## src/rtl/inst_fetch.sv

```systemverilog
// Instruction fetch unit: owns the PC, issues single-word imem reads and presents
// each fetched word with its PC to decode; redirects squash wrong-path work.
module inst_fetch #(
  parameter logic [31:0] RESET_PC = 32'h0000_0000
) (
  input  logic        clk,
  input  logic        rst,
  output logic        imem_req,
  output logic [31:0] imem_addr,
  input  logic        imem_ack,
  input  logic [31:0] imem_rdata,
  output logic        inst_valid,
  input  logic        inst_ready,
  output logic [31:0] inst,
  output logic [31:0] inst_pc,
  input  logic        redirect_valid,
  input  logic [31:0] redirect_pc
);

  localparam int unsigned XLEN = 32;
  localparam logic [XLEN-1:0] NOP = 32'h0000_0013;
  localparam logic [XLEN-1:0] WORD_MASK = 32'hFFFF_FFFC;

  typedef enum logic [1:0] {IDLE, FETCH, DRAIN, HOLD} state_t;

  state_t            state, state_n;
  logic [XLEN-1:0]   pc, pc_n;
  logic [XLEN-1:0]   fa, fa_n;
  logic [XLEN-1:0]   inst_n, inst_pc_n;
  logic [XLEN-1:0]   rpc;
  logic              req_n, valid_n;

  assign rpc       = redirect_pc & WORD_MASK;
  assign imem_addr = fa;

  always_ff @(posedge clk) begin
    if (rst) begin
      state      <= IDLE;
      pc         <= RESET_PC;
      fa         <= RESET_PC;
      inst       <= NOP;
      inst_pc    <= '0;
      imem_req   <= 1'b0;
      inst_valid <= 1'b0;
    end else begin
      state      <= state_n;
      pc         <= pc_n;
      fa         <= fa_n;
      inst       <= inst_n;
      inst_pc    <= inst_pc_n;
      imem_req   <= req_n;
      inst_valid <= valid_n;
    end
  end

  // Next-state logic; a pending request is never abandoned, only drained.
  always_comb begin
    state_n   = state;
    pc_n      = pc;
    fa_n      = fa;
    inst_n    = inst;
    inst_pc_n = inst_pc;
    case (state)
      IDLE: begin
        state_n = FETCH;
        if (redirect_valid) begin
          pc_n = rpc;
          fa_n = rpc;
        end else begin
          fa_n = pc;
        end
      end
      FETCH: begin
        if (imem_ack) begin
          if (redirect_valid) begin
            pc_n = rpc;
            fa_n = rpc;
          end else begin
            inst_n    = imem_rdata;
            inst_pc_n = fa;
            pc_n      = fa + XLEN'(4);
            state_n   = HOLD;
          end
        end else if (redirect_valid) begin
          pc_n    = rpc;
          state_n = DRAIN;
        end
      end
      DRAIN: begin
        if (redirect_valid) pc_n = rpc;
        if (imem_ack) begin
          fa_n    = redirect_valid ? rpc : pc;
          state_n = FETCH;
        end
      end
      HOLD: begin
        if (redirect_valid) begin
          pc_n    = rpc;
          fa_n    = rpc;
          state_n = FETCH;
        end else if (inst_ready) begin
          fa_n    = pc;
          state_n = FETCH;
        end
      end
      default: state_n = IDLE;
    endcase
    req_n   = (state_n == FETCH) || (state_n == DRAIN);
    valid_n = (state_n == HOLD);
  end

endmodule

```

## config.mk

```make
export PLATFORM = ihp-sg13g2
export DESIGN_NAME = inst_fetch
export DESIGN_NICKNAME = d
export VERILOG_FILES = /design/src/rtl/inst_fetch.sv
export SDC_FILE = /design/constraint.sdc
export NUM_CORES = 1
export LEC_CHECK = 0
export BUFFER_PORTS_ARGS = -buffer_cell sg13g2_buf_2
export CORE_ASPECT_RATIO = 0.5
export CORE_MARGIN = 17
export CORE_UTILIZATION = 60
export DETAILED_ROUTE_END_ITERATION = 12
export PLACE_DENSITY = 0.94
export SLEW_MARGIN = 20
export SYNTH_ARGS = -nofsm -noshare
export SYNTH_HDL_FRONTEND = slang
export SYNTH_SLANG_ARGS = --single-unit
```

## constraint.sdc

```tcl
create_clock -name clk -period 2.1 [get_ports clk]
set_input_delay 0.105 -clock clk [delete_from_list [all_inputs] [get_ports clk]]
set_output_delay 0.105 -clock clk [all_outputs]
set_load 0.01 [all_outputs]
```

==> results, run 1 <==
- The worst endpoint required time is 2340 ps.
- The share of the synthesized area in the top cell type is 51.1%.
- The full die area is 0.0327 mm².
- The post-synthesis register bit count is 132.
- The number of different library cells used by synthesis comes to 34.
- The estimated wirelength of the detail-placed design is 22.6 mm.
- Entering global routing, the biggest net connects 17 pins.
- The worst path buffer plus inverter count is 1.
- Of all nets on the critical path, the largest fanout is 8.
- Measured along the y axis, the die boundary spans 137 µm.
- The number of max-capacitance violations reported is 0.
- After routing the design area is 0.0174 mm².
- The largest single stage delay on the critical path is 400 ps.
- The worst hold path was traced through 3 stages.
- The worst hold path begins at redirect_pc[14].
- The post-cts resize count is 0.
- The worst setup path is captured at a flip-flop.
- The number of nets in the layout is between 1k and 1.5k.
- The buffer depth of the longest clock path is 3.
- The worst register-to-register path has a depth of 6.
- The via count of the first global-routing pass is 7,659.
- The path class of the tightest hold or removal check is input pin to flip-flop.
- The total overflow left after global routing is 0.
- For this run, the total global-route usage over all layers was measured as roughly 16%.
- By count the netlist is led by nand2_1, dfrbpq_1, a21oi_1.
- On the final layout, the worst hold slack is about 37 ps.
- After synthesis, the cell types taking the most area are dfrbpq_1, nand2_1, a21oi_1.
- The share of total power dissipated in sequential elements is 48.1%.
- The family of cells with the greatest summed delay on the critical path is simple AND/OR/NAND/NOR gates.
- TritonCTS built the clock tree.
- The slowest stage of the critical path is the nor4_2 cell.
- In this run the power spent charging and discharging nets is approximately 1.5 mW.
- Setup repair after global routing left no endpoint under its margin.
- Internal power comes to 6.11 mW.
- The repair_antennas step left the layout with diodes totalling 0.
- The share of power burned in combinational logic is 8.9%.
- Cells with a size suffix above 1 make up 18.7% of the layout.
- For the final routed database, the setup TNS stands at 0 ps.
- During placement, the flow inserted port buffers numbering 164.
- The core outline area is 0.0201 mm².
- The cell type with the highest aggregate area in the netlist is dfrbpq_1.
- After layout, the worst path uses 83.5% of the clock period.
- The final period demand of the worst path is 1750 ps.
- The switching part of the total power is 19.7%.
- The final routed wire length divided by cell count is 32.6 µm.
- The capturing point of the worst reg2reg path is pc[19]$_SDFF_PP0_.
- The cell that appears most often on the critical path is nand4_1.
- The routed layout has between 8k and 9k vias.
- The checks that failed: fanout limit.
- The clock latency on the worst-skew pair is 370 ps.
- Across the VDD grid, the largest voltage drop is about 9400 µV.
- The number of DRC markers in iteration 0 is 1,148.
- The post-detailed-placement cell area is around 0.015 mm².
- The count of final max-slew check failures is 0.
- The power per cell area is 438 mW/mm².
- The mean cell area of the mapped netlist is 16.0 µm².
- The flow ran to the end, but the final reports show violations.
- The ratio of routed vias to standard cells is 6.71.
- The maximum clock frequency is 0.570 GHz.
- Across the placement rows, the number of tap cells is 0.
- The number of hold-slack violations in the final timing report is 0.
- Clock tree synthesis selected as its root buffer the cell buf_8.
- The layout has between 500 and 600 filler cells.
- The max-slew headroom at the worst pin is 80.4%.
- The pre-antenna-repair detailed-routing pass consisted of 5 iterations.
- The count of boundary I/O pins is approximately 170.
- Setup slack on the worst reg-to-reg path comes out at 350 ps.
- The most common flop cell mapped by yosys is dfrbpq_1.
- The pin slew with the least headroom to its limit is 493 ps.
- After synthesis, flip-flops and latches occupy 51.1% of the total area.
- The cell leakage power is 345 nW.
- The final routed DRC violation total is 0.
- The floorplan step set the die width to 239 µm.
- The count of nets left with antenna violations after detail routing is 0.
- The beginning of the worst register-to-register path is imem_addr[2]$_SDFFE_PP0P_.
- The clock network fraction of design power is 43.0%.
- The sum of routed wire length over all layers is 39.2 mm.
- The TritonCTS sink count is 132.
- The count of standard-cell rows is 26.
- The nature of the critical path startpoint is a flip-flop.
- The mapped netlist covers 0.0127 mm².
- The max-fanout violation count is 1.
- The critical path is of the flip-flop to flip-flop type.
- The endpoint arrival time on the critical path is 1990 ps.
- The clock-pin slew on the worst setup and hold paths is 30 ps.
- The relative area change from synthesis to final layout is 37.2%.
- The H-tree was split into 5 levels.
- The initial antenna violation count came to 0.
- Synthesis produced a netlist whose cell count is between 700 and 800.
- The total of warnings raised by yosys is 1.
- The post-CTS setup repair buffer count is 0.
- Setup violations remaining at the end of the flow were counted as 0.
- The first global-routing pass estimated 58.4 mm of wire.
- At the end of routability-driven placement, the weighted congestion stood at 0.503.
- The signal on the critical path passes through buf_1, nand4_1, nor4_2, nand4_1, a221oi_1, nor2_1.
- The number of clock buffers added by TritonCTS is 49.
- The cell with the most instances after synthesis is nand2_1.
- The final worst clock skew is between 9 and 10 ps.
- Cells fill 86.2% of the core in the end.
- The path with the worst hold slack has its endpoint at pc[14]$_SDFF_PP0_.
- For this configuration, the core starts out at a cell density of 62.8%.
-- kinds of logic after synthesis --
kind of cell / after synthesis / synth area share (%)
XOR/XNOR: 14 / 1.61
buffers and inverters: 88 / 6.59
AND/OR/NAND/NOR: 392 / 25.9
other: 1 / 0.0573
flip-flops: 132 / 51.1
AO/OA/AOI/OAI: 130 / 9.71
multiplexers: 35 / 5.05
-- power groups by stage --
stage,registers (mW),clock network (mW),logic [mW]
6_report,3.66,3.27,0.680
4_1_cts,3.65,3.22,0.635
3_3_place_gp,3.66,0,0.526
3_5_place_dp,3.67,0,0.546
2_1_floorplan,3.65,0,0.361
5_1_grt,3.67,3.39,0.726
-- flip-flops by register name (all words and copies together), names as in the netlist --
name	flops
inst_pc	32
inst_valid	1
state	2
imem_addr	32
imem_req	1
pc	32
inst	32
-- area by class of cell --
type | instances | area [µm²] | share of cell area, %
clock buffer | 49 | 1500 | 8.66
clock inverter | 4 | 21.8 | 0.125
inverter | 9 | 49.0 | 0.282
multi-input combinational | 571 | 5350 | 30.8
sequential | 132 | 6470 | 37.2
tie | 132 | 958 | 5.52
timing repair buffer | 304 | 3020 | 17.4
-- worst reg2reg max path, stage by stage (launching register included) --
cell	delay [ps]
dfrbpq_1	190
buf_1	200
nand4_1	330
nor4_2	410
nand4_1	180
a221oi_1	220
nor2_1	90
-- through the flow --
stage               std cells  power [mW]  setup WS, ps
global route             1201        7.79           254
detailed placement       1094        4.22           496
floorplan                 923        4.02           749
CTS                      1201        7.51           470
finish                   1201        7.61           346
global placement         1094        4.19           569
-- worst max path at each step --
stage                                           from                    endpoint  slack (ps)  depth (start not counted)
after global routing             state[1]$_SDFF_PP0_  imem_addr[23]$_SDFFE_PP0P_         250                          7
after detailed placement   imem_addr[3]$_SDFFE_PP0P_           pc[28]$_SDFF_PP0_         500                          5
after global placement     imem_addr[3]$_SDFFE_PP0P_           pc[28]$_SDFF_PP0_         570                          5
after CTS                  imem_addr[2]$_SDFFE_PP0P_           pc[17]$_SDFF_PP0_         470                          6
after floorplan           imem_addr[12]$_SDFFE_PP0P_           pc[28]$_SDFF_PP0_         750                          7
final                      imem_addr[2]$_SDFFE_PP0P_           pc[19]$_SDFF_PP0_         350                          6
-- placed cells by master, fill, tap and decap left out, types with 25 or more instances in the layout --
cell type,n
buf_2,168
nand2_1,164
dfrbpq_1,132
tiehi,132
a21oi_1,84
buf_1,81
nor2_1,79
dlygate4sd3_1,54
nor3_1,41
buf_8,34
mux2_1,33
nand3_1,30
o21ai_1,25
-- timing repair --
item / in CTS / in global routing
endpoints found under the setup margin: 0 / 0
hold buffers: 54 / 0
hold endpoints to repair: 53 / 0
-- routing by layer --
layer	track usage (%)	wire length, µm	vias up
Metal5	0	214	-
Metal4	3.88	6010	37
Metal3	20.0	14200	848
Metal2	43.4	18700	3694
Metal1	-	-	3480
(Power assumes the default switching activity.)
==> run 2: changes to the inputs <==
--- a/config.mk
+++ b/config.mk
@@ -8,9 +8,9 @@
 export BUFFER_PORTS_ARGS = -buffer_cell sg13g2_buf_2
 export CORE_ASPECT_RATIO = 0.5
 export CORE_MARGIN = 17
-export CORE_UTILIZATION = 60
+export CORE_UTILIZATION = 50
 export DETAILED_ROUTE_END_ITERATION = 12
-export PLACE_DENSITY = 0.94
+export PLACE_DENSITY = 0.84
 export SLEW_MARGIN = 20
 export SYNTH_ARGS = -nofsm -noshare
 export SYNTH_HDL_FRONTEND = slang
==> constraint.sdc (replaced) <==
create_clock -name clk -period 1.4 [get_ports clk]
set_input_delay 0.07 -clock clk [delete_from_list [all_inputs] [get_ports clk]]
set_output_delay 0.07 -clock clk [all_outputs]
set_load 0.01 [all_outputs]
==> run 2 against run 1 <==
  * The flow still finishes with violations (fanout limit)
  * Critical endpoint is now pc[20]$_SDFF_PP0_
  * Largest power group unchanged
  * Routed wire length shrank 16%
  * Largest cell class unchanged
  * Sequential share of layout area shrank 0.92 points
  * Combinational power grew 54%
  * Register-to-register slack lost 310 ps
  * Utilization shrank 14 points
==> results, run 2 (same netlist as run 1, synthesis figures left out) <==
- The flow ran to the end, but the final reports show violations.
- The final reports fail on fanout limit.
- The TritonCTS sink count is 132 (unchanged).
- The global-route track usage on Metal4 was 0.332% (-3.5 points).
- The kind of end point of the critical path is a flip-flop.
- The final worst clock skew is 8.17 ps (-1.35 ps).
- The post-route worst setup slack is 40.8 ps (-306 ps).
- The full die area was 0.0380 mm² (+16%).
- The total global routing track utilization was 11.2% (-4.7 points).
- The estimated wirelength of the detail-placed design is 22.4 mm (-1.1%).
- The power share of the sequential group is 48.1% (about the same).
- The number of max-capacitance violations reported is 0 (unchanged).
- The number of port buffers was 164 (unchanged).
- The highest net fanout along the worst path was 5 (-3).
- The largest net degree at the start of global routing is 17 (unchanged).
- The number of DRC markers in iteration 0 is 525 (-54%).
- The H-tree level count is 5 (unchanged).
- STA classifies the critical path startpoint as a flip-flop.
- The final routed wire length divided by cell count is 26.4 µm (-19%).
- The power per cell area is 635 mW/mm² (+45%).
- The reported net switching power was 2.10 mW (+40%).
- The buffer depth of the longest clock path is 3 (unchanged).
- The count of final setup violators is 0 (unchanged).
- The ratio of routed vias to standard cells is 5.88 (-12%).
- The final weighted congestion in routability-driven placement came to 0.486 (-3.4%).
- The via count of the first global-routing pass came to 7,034 (-8.2%).
- The max-slew headroom at the worst pin came to 88.0% (+7.7 points).
- The global routing usage on Metal3 was 15.7% (-4.4 points).
- The detailed-router iteration count before antenna repair is 4 (-1).
- In the layout the commonest cells are buf_2, nand2_1, tiehi, dfrbpq_1, buf_1.
- The clock latency on the worst-skew pair came to 360 ps (about the same).
- The number of hold-slack violations in the final timing report is 0 (unchanged).
- The clock root buffer is buf_8.
- The final period demand of the worst path is 1360 ps (-394 ps).
- TritonCTS built the clock tree.
- The pin slew with the least headroom to its limit is 300 ps (-192 ps).
- The total number of vias is 7,299 (-9.4%).
- The core outline area is 0.0246 mm² (+22%).
- The share of the clock period used by the worst path after layout was 97.1% (+14 points).
- The cell leakage power is 576 nW (+67%).
- The relative area change from synthesis to final layout is 40.7%.
- The global-route congestion overflow total is 0 (unchanged).
- The switching part of the total power is 18.6% (-1.1 points).
- The path type of the worst min-delay path is input pin to flip-flop.
- The initial antenna violation count is 0 (unchanged).
- The die span in x is 259 µm (+8.2%).
- The total internal power is 9.20 mW (+51%).
- In this design, the critical path's most frequently occurring cell is nand4_1.
- The endpoint arrival time on the critical path is 1600 ps (-390 ps).
- The sum of Metal4 wire segment lengths after detailed routing is 2.29 mm (-62%).
- The clock network fraction of design power is 42.6% (-0.4 points).
- The number of nets in the layout is 1,308 (+3.2%).
- The global-route wire length before repair is 49.7 mm (-15%).
- The most common cell after layout, fill and taps aside is buf_2.
- The count of boundary I/O pins is 167 (unchanged).
- The Metal2 routed wirelength after detailed routing is 17.8 mm (-4.8%).
- The die height is 147 µm (+7.2%).
- The pre-CTS setup slack came to -20.3 ps (-516 ps).
- The path type of the worst setup path is flip-flop to flip-flop.
- In this run the most used layer during global routing was Metal2.
- The worst endpoint required time is 1640 ps (-700 ps).
- The final routed DRC violation total is 0 (unchanged).
- The final total negative setup slack is 0 ps (unchanged).
- The global routing usage on Metal2 is 30.1% (-13 points).
- The total power is 11.3 mW (+48%).
- The count of standard-cell rows came to 29 (+12%).
- Traced cell by cell, the critical path runs through buf_1, nand4_1, nor2_1, nand2_1, or4_1, nand4_1.
- The effective utilization at floorplan is 51.4% (-11 points).
- Setup repair after global routing could not meet its margin everywhere.
- The sum of routed wire length over all layers is 32.8 mm (-16%).
- The total Metal3 wirelength after detailed routing came to 12.6 mm (-11%).
- The delay of the slowest cell on the worst path was 260 ps (-140 ps).
- The count of nets left with antenna violations after detail routing came to 0 (unchanged).
- The worst-case vdd ir drop was 31,100 µV (+230%).
- The count of final max-slew check failures came to 0 (unchanged).
- The maximum clock frequency was 0.736 GHz (+29%).
- The share of post-route cells with drive strength above 1 is 20.2% (+1.6 points).
- The highest-delay cell along the critical path is nand4_1.
- The share of power burned in combinational logic came to 9.3% (+0.4 points).
- The clock-pin slew on the worst setup and hold paths came to 30 ps (about the same).
- The number of antenna repair diodes is 0 (unchanged).
- The tap cell count was 0 (unchanged).
- The max-fanout violation count is 1 (unchanged).
- The number of buffers inserted during clock tree synthesis is 49 (unchanged).
-- run 2: cell count changes in the layout (fill, tap and decap cells not counted), sizes merged --
cell         delta
buf            +35
dlygate4sd3     +5
-- run 2: cell type report --
type | instances | area, µm²
timing repair buffer | 344 | 3420
sequential | 132 | 6470
multi-input combinational | 571 | 5390
tie | 132 | 958
clock buffer | 49 | 1500
fill | 1040 | 6810
clock inverter | 4 | 21.8
inverter | 9 | 49.0
-- run 2: final timing paths --
path	start	endpoint	slack, ps	depth (start not counted)
worst max-delay path	imem_addr[9]$_SDFFE_PP0P_	pc[20]$_SDFF_PP0_	40	6
worst min-delay path	redirect_pc[19]	pc[19]$_SDFF_PP0_	40	5
worst max register to register	imem_addr[9]$_SDFFE_PP0P_	pc[20]$_SDFF_PP0_	40	6
worst min register to register	inst_pc[26]$_SDFFE_PP0P_	inst_pc[26]$_SDFFE_PP0P_	300	2
-- run 2: what timing repair did --
action	CTS	global route
resized for setup	1	21
setup endpoints to repair	8	66
setup buffers	6	6
endpoints found under the hold margin	69	0
hold buffers	59	0
pin swaps	3	4
-- run 2: through the flow --
stage               utilization (%)  instance area, µm²  hold WS (ps)  instances
finish                         72.3               17800          42.7       1241
global route                   72.3               17800          29.5       1241
CTS                            71.8               17700          16.6       1235
detailed placement             61.5               15100           243       1117
global placement               61.5               15100           242       1117
floorplan                         -               13600           173        923
-- run 2: worst max-delay path: cells and delay by family (launching register included) --
kind | cells | cell delay [ps]
buf+inv | 1 | 130
simple gates | 5 | 940
flops | 1 | 180
-- run 2: routing by layer --
metal,part of all wire [%],vias to the layer above
Metal2,54,3332
Metal3,39,405
Metal1,-,3556
Metal5,0.079,-
Metal4,7.0,6
-- run 2: power groups by stage --
stage	Sequential [mW]	Combinational, mW	Clock (mW)
3_3_place_gp	5.46	0.862	0
3_5_place_dp	5.47	0.886	0
6_report	5.44	1.05	4.82
4_1_cts	5.43	1.01	4.82
5_1_grt	5.45	1.14	5.03
2_1_floorplan	5.48	0.541	0
==> run 3: changes to the inputs <==
--- a/config.mk
+++ b/config.mk
@@ -10,7 +10,8 @@
 export CORE_MARGIN = 17
 export CORE_UTILIZATION = 50
 export DETAILED_ROUTE_END_ITERATION = 12
-export PLACE_DENSITY = 0.84
+export GPL_ROUTABILITY_DRIVEN = 0
+export PLACE_DENSITY = 0.8
 export SLEW_MARGIN = 20
 export SYNTH_ARGS = -nofsm -noshare
 export SYNTH_HDL_FRONTEND = slang
==> run 3 against run 2 <==
  * The run still ends with fanout limit unresolved
  * Worst setup slack better by 26 ps
  * Clock power about the same
  * Global-route usage down 0.25 points
  * Clock skew up 0.74 ps
  * Fmax up 2.0%
  * Critical path depth up 1
  * Utilization up 0.096 points
  * Non-clock buffer count up 4
  * Combinational power about the same
==> results, run 3 (same netlist as run 1, synthesis figures left out) <==
- The core outline area is 0.0246 mm² (unchanged).
- The path type of the worst setup path is flip-flop to flip-flop.
- The number of hold-slack violations in the final timing report is 0 (unchanged).
- Clock tree synthesis selected as its root buffer the cell buf_8.
- The number of filler cells placed in the layout is 1,060 (+1.9%).
- The pin slew with the least headroom to its limit came to 321 ps (+20.8 ps).
- The worst endpoint required time is 1640 ps (about the same).
- STA classifies the critical path startpoint as a flip-flop.
- The total internal power came to 9.21 mW (about the same).
- The clock network fraction of design power was 42.7% (about the same).
- The largest net degree at the start of global routing came to 17 (unchanged).
- The die span in x is 259 µm (unchanged).
- The share of the clock period used by the worst path after layout came to 95.2% (-1.9 points).
- The power per cell area was 634 mW/mm² (about the same).
- The final reports fail on fanout limit.
- The library cells used most frequently in the layout, excluding fill and tap cells, are buf_2, nand2_1, tiehi, dfrbpq_1, buf_1.
- The final core utilization is 72.4% (+0.096 points).
- The initial antenna violation count is 0 (unchanged).
- The final worst clock skew came to 8.92 ps (+0.745 ps).
- The maximum clock frequency is 0.750 GHz (+2.0%).
- The buffer depth of the longest clock path is 3 (unchanged).
- The worst hold path belongs to the class input pin to flip-flop.
- The share of power burned in combinational logic is 9.2% (about the same).
- The ratio of routed vias to standard cells is 5.70 (-3.1%).
- The H-tree level count was 5 (unchanged).
- The worst reg-to-reg setup slack is 70 ps (+30 ps).
- The count of final setup violators is 0 (unchanged).
- The global-route wire length before repair is 49.0 mm (-1.3%).
- The share of post-route cells with drive strength above 1 is 19.7% (-0.55 points).
- The final routed wire length divided by cell count is 25.4 µm (-3.8%).
- The final total negative setup slack is 0 ps (unchanged).
- The count of boundary I/O pins is 167 (unchanged).
- The power share of the sequential group is 48.1% (about the same).
- The count of final max-slew check failures is 0 (unchanged).
- The max-slew headroom at the worst pin is 87.2% (-0.83 points).
- The number of antenna repair diodes came to 0 (unchanged).
- The full die area is 0.0380 mm² (unchanged).
- The relative area change from synthesis to final layout is 40.9%.
- The most common cell after layout, fill and taps aside is buf_2.
- The detailed-router iteration count before antenna repair came to 5 (+1).
- The number of buffers inserted during clock tree synthesis came to 49 (unchanged).
- The number of port buffers is 164 (unchanged).
- The max-fanout violation count is 1 (unchanged).
- The switching part of the total power came to 18.6% (about the same).
- The count of standard-cell rows is 29 (unchanged).
- The kind of end point of the critical path is a flip-flop.
- The final routed DRC violation total is 0 (unchanged).
- The die height is 147 µm (unchanged).
- The clock latency on the worst-skew pair is 370 ps (about the same).
- The count of nets left with antenna violations after detail routing is 0 (unchanged).
- The tap cell count is 0 (unchanged).
- The post-route cell area was 0.0178 mm² (+0.13%).
- The post-detailed-placement cell area is 0.0152 mm² (+0.58%).
- The global-route congestion overflow total came to 0 (unchanged).
- The number of nets in the layout came to 1,312 (+0.31%).
- The flow ran to the end, but the final reports show violations.
- The reported net switching power is 2.10 mW (about the same).
- The total power was 11.3 mW (about the same).
- The TritonCTS sink count was 132 (unchanged).
- The number of max-capacitance violations reported is 0 (unchanged).
- The CTS tree is built.
- The final period demand of the worst path came to 1330 ps (-26.3 ps).
- The number of DRC markers in iteration 0 is 425 (-19%).
- The sum of routed wire length over all layers was 31.6 mm (-3.5%).
- The cell leakage power is 569 nW (-1.1%).
- The total global routing track utilization is 10.9% (-0.25 points).
- The estimated wirelength of the detail-placed design was 21.9 mm (-2.2%).
- The via count of the first global-routing pass came to 6,977 (-0.81%).
- The endpoint arrival time on the critical path came to 1570 ps (-30 ps).
- The worst-case vdd ir drop is 15,400 µV (-51%).
- Setup repair after global routing left no endpoint under its margin.
- The clock-pin slew on the worst setup and hold paths came to 30 ps (about the same).
- The effective utilization at floorplan came to 51.4% (unchanged).
- The total number of vias is 7,094 (-2.8%).
- The highest net fanout along the worst path was 8 (+3).
==> run 3: changes by cell type in the layout (fill, tap and decap cells not counted), sizes merged <==
cell,before,now
dlygate4sd3,59,63
==> run 3: final timing paths <==
path,from,to,cells past startpoint
hold reg to reg,inst[12]$_SDFFE_PP0P_,inst[12]$_SDFFE_PP0P_,2
setup / recovery,imem_addr[9]$_SDFFE_PP0P_,pc[14]$_SDFF_PP0_,7
setup reg to reg,imem_addr[9]$_SDFFE_PP0P_,pc[14]$_SDFF_PP0_,7
hold / removal,redirect_pc[22],imem_addr[22]$_SDFFE_PP0P_,4
==> run 3: metal layers <==
metal / vias to the layer above / wire length, µm / global-route usage, %
Metal1: 3566 / - / -
Metal2: 3238 / 17300 / 28.5
Metal3: 288 / 12600 / 15.7
Metal4: 2 / 1740 / 0.755
Metal5: - / 3 / 0
==> run 3: power by group through the flow <==
stage	sequential [mW]	clock [mW]	combinational (mW)
2_1_floorplan	5.48	0	0.541
3_3_place_gp	5.46	0	0.870
3_5_place_dp	5.47	0	0.891
4_1_cts	5.43	4.84	1.01
5_1_grt	5.45	5.06	1.14
6_report	5.44	4.83	1.04
==> run 3: what timing repair did <==
| action | CTS | global route |
|---|---|---|
| gates resized for setup | 0 | 8 |
| setup endpoints to repair | 0 | 54 |
| endpoints found under the hold margin | 74 | 0 |
| hold buffers | 63 | 0 |
| setup buffers | 0 | 3 |
==> run 3: per-stage QoR <==
step / std cells / hold WS (ps) / setup WS (ps)
floorplan: 923 / 173 / 49.3
global placement: 1125 / 242 / 75.8
detailed placement: 1126 / 245 / 55.1
CTS: 1242 / 1.79 / 47.2
global route: 1245 / 19.1 / 6.68
finish: 1245 / 11.5 / 67.1
==> run 3: cell type report <==
| class | count | area (µm²) | area share, % |
|---|---|---|---|
| clock inverter | 4 | 21.8 | 0.122 |
| timing repair buffer | 348 | 3480 | 19.5 |
| multi-input combinational | 571 | 5350 | 30.0 |
| clock buffer | 49 | 1500 | 8.43 |
| tie | 132 | 958 | 5.37 |
| inverter | 9 | 49.0 | 0.275 |
| sequential | 132 | 6470 | 36.3 |
==> run 3: worst max-delay path, cell delays in order, from the launching register on <==
cell and delay, ps:
dfrbpq_1 200, and4_1 230, nand2_1 160, buf_2 160
buf_1 120, nor3_1 130, o21ai_1 110, a21oi_1 80
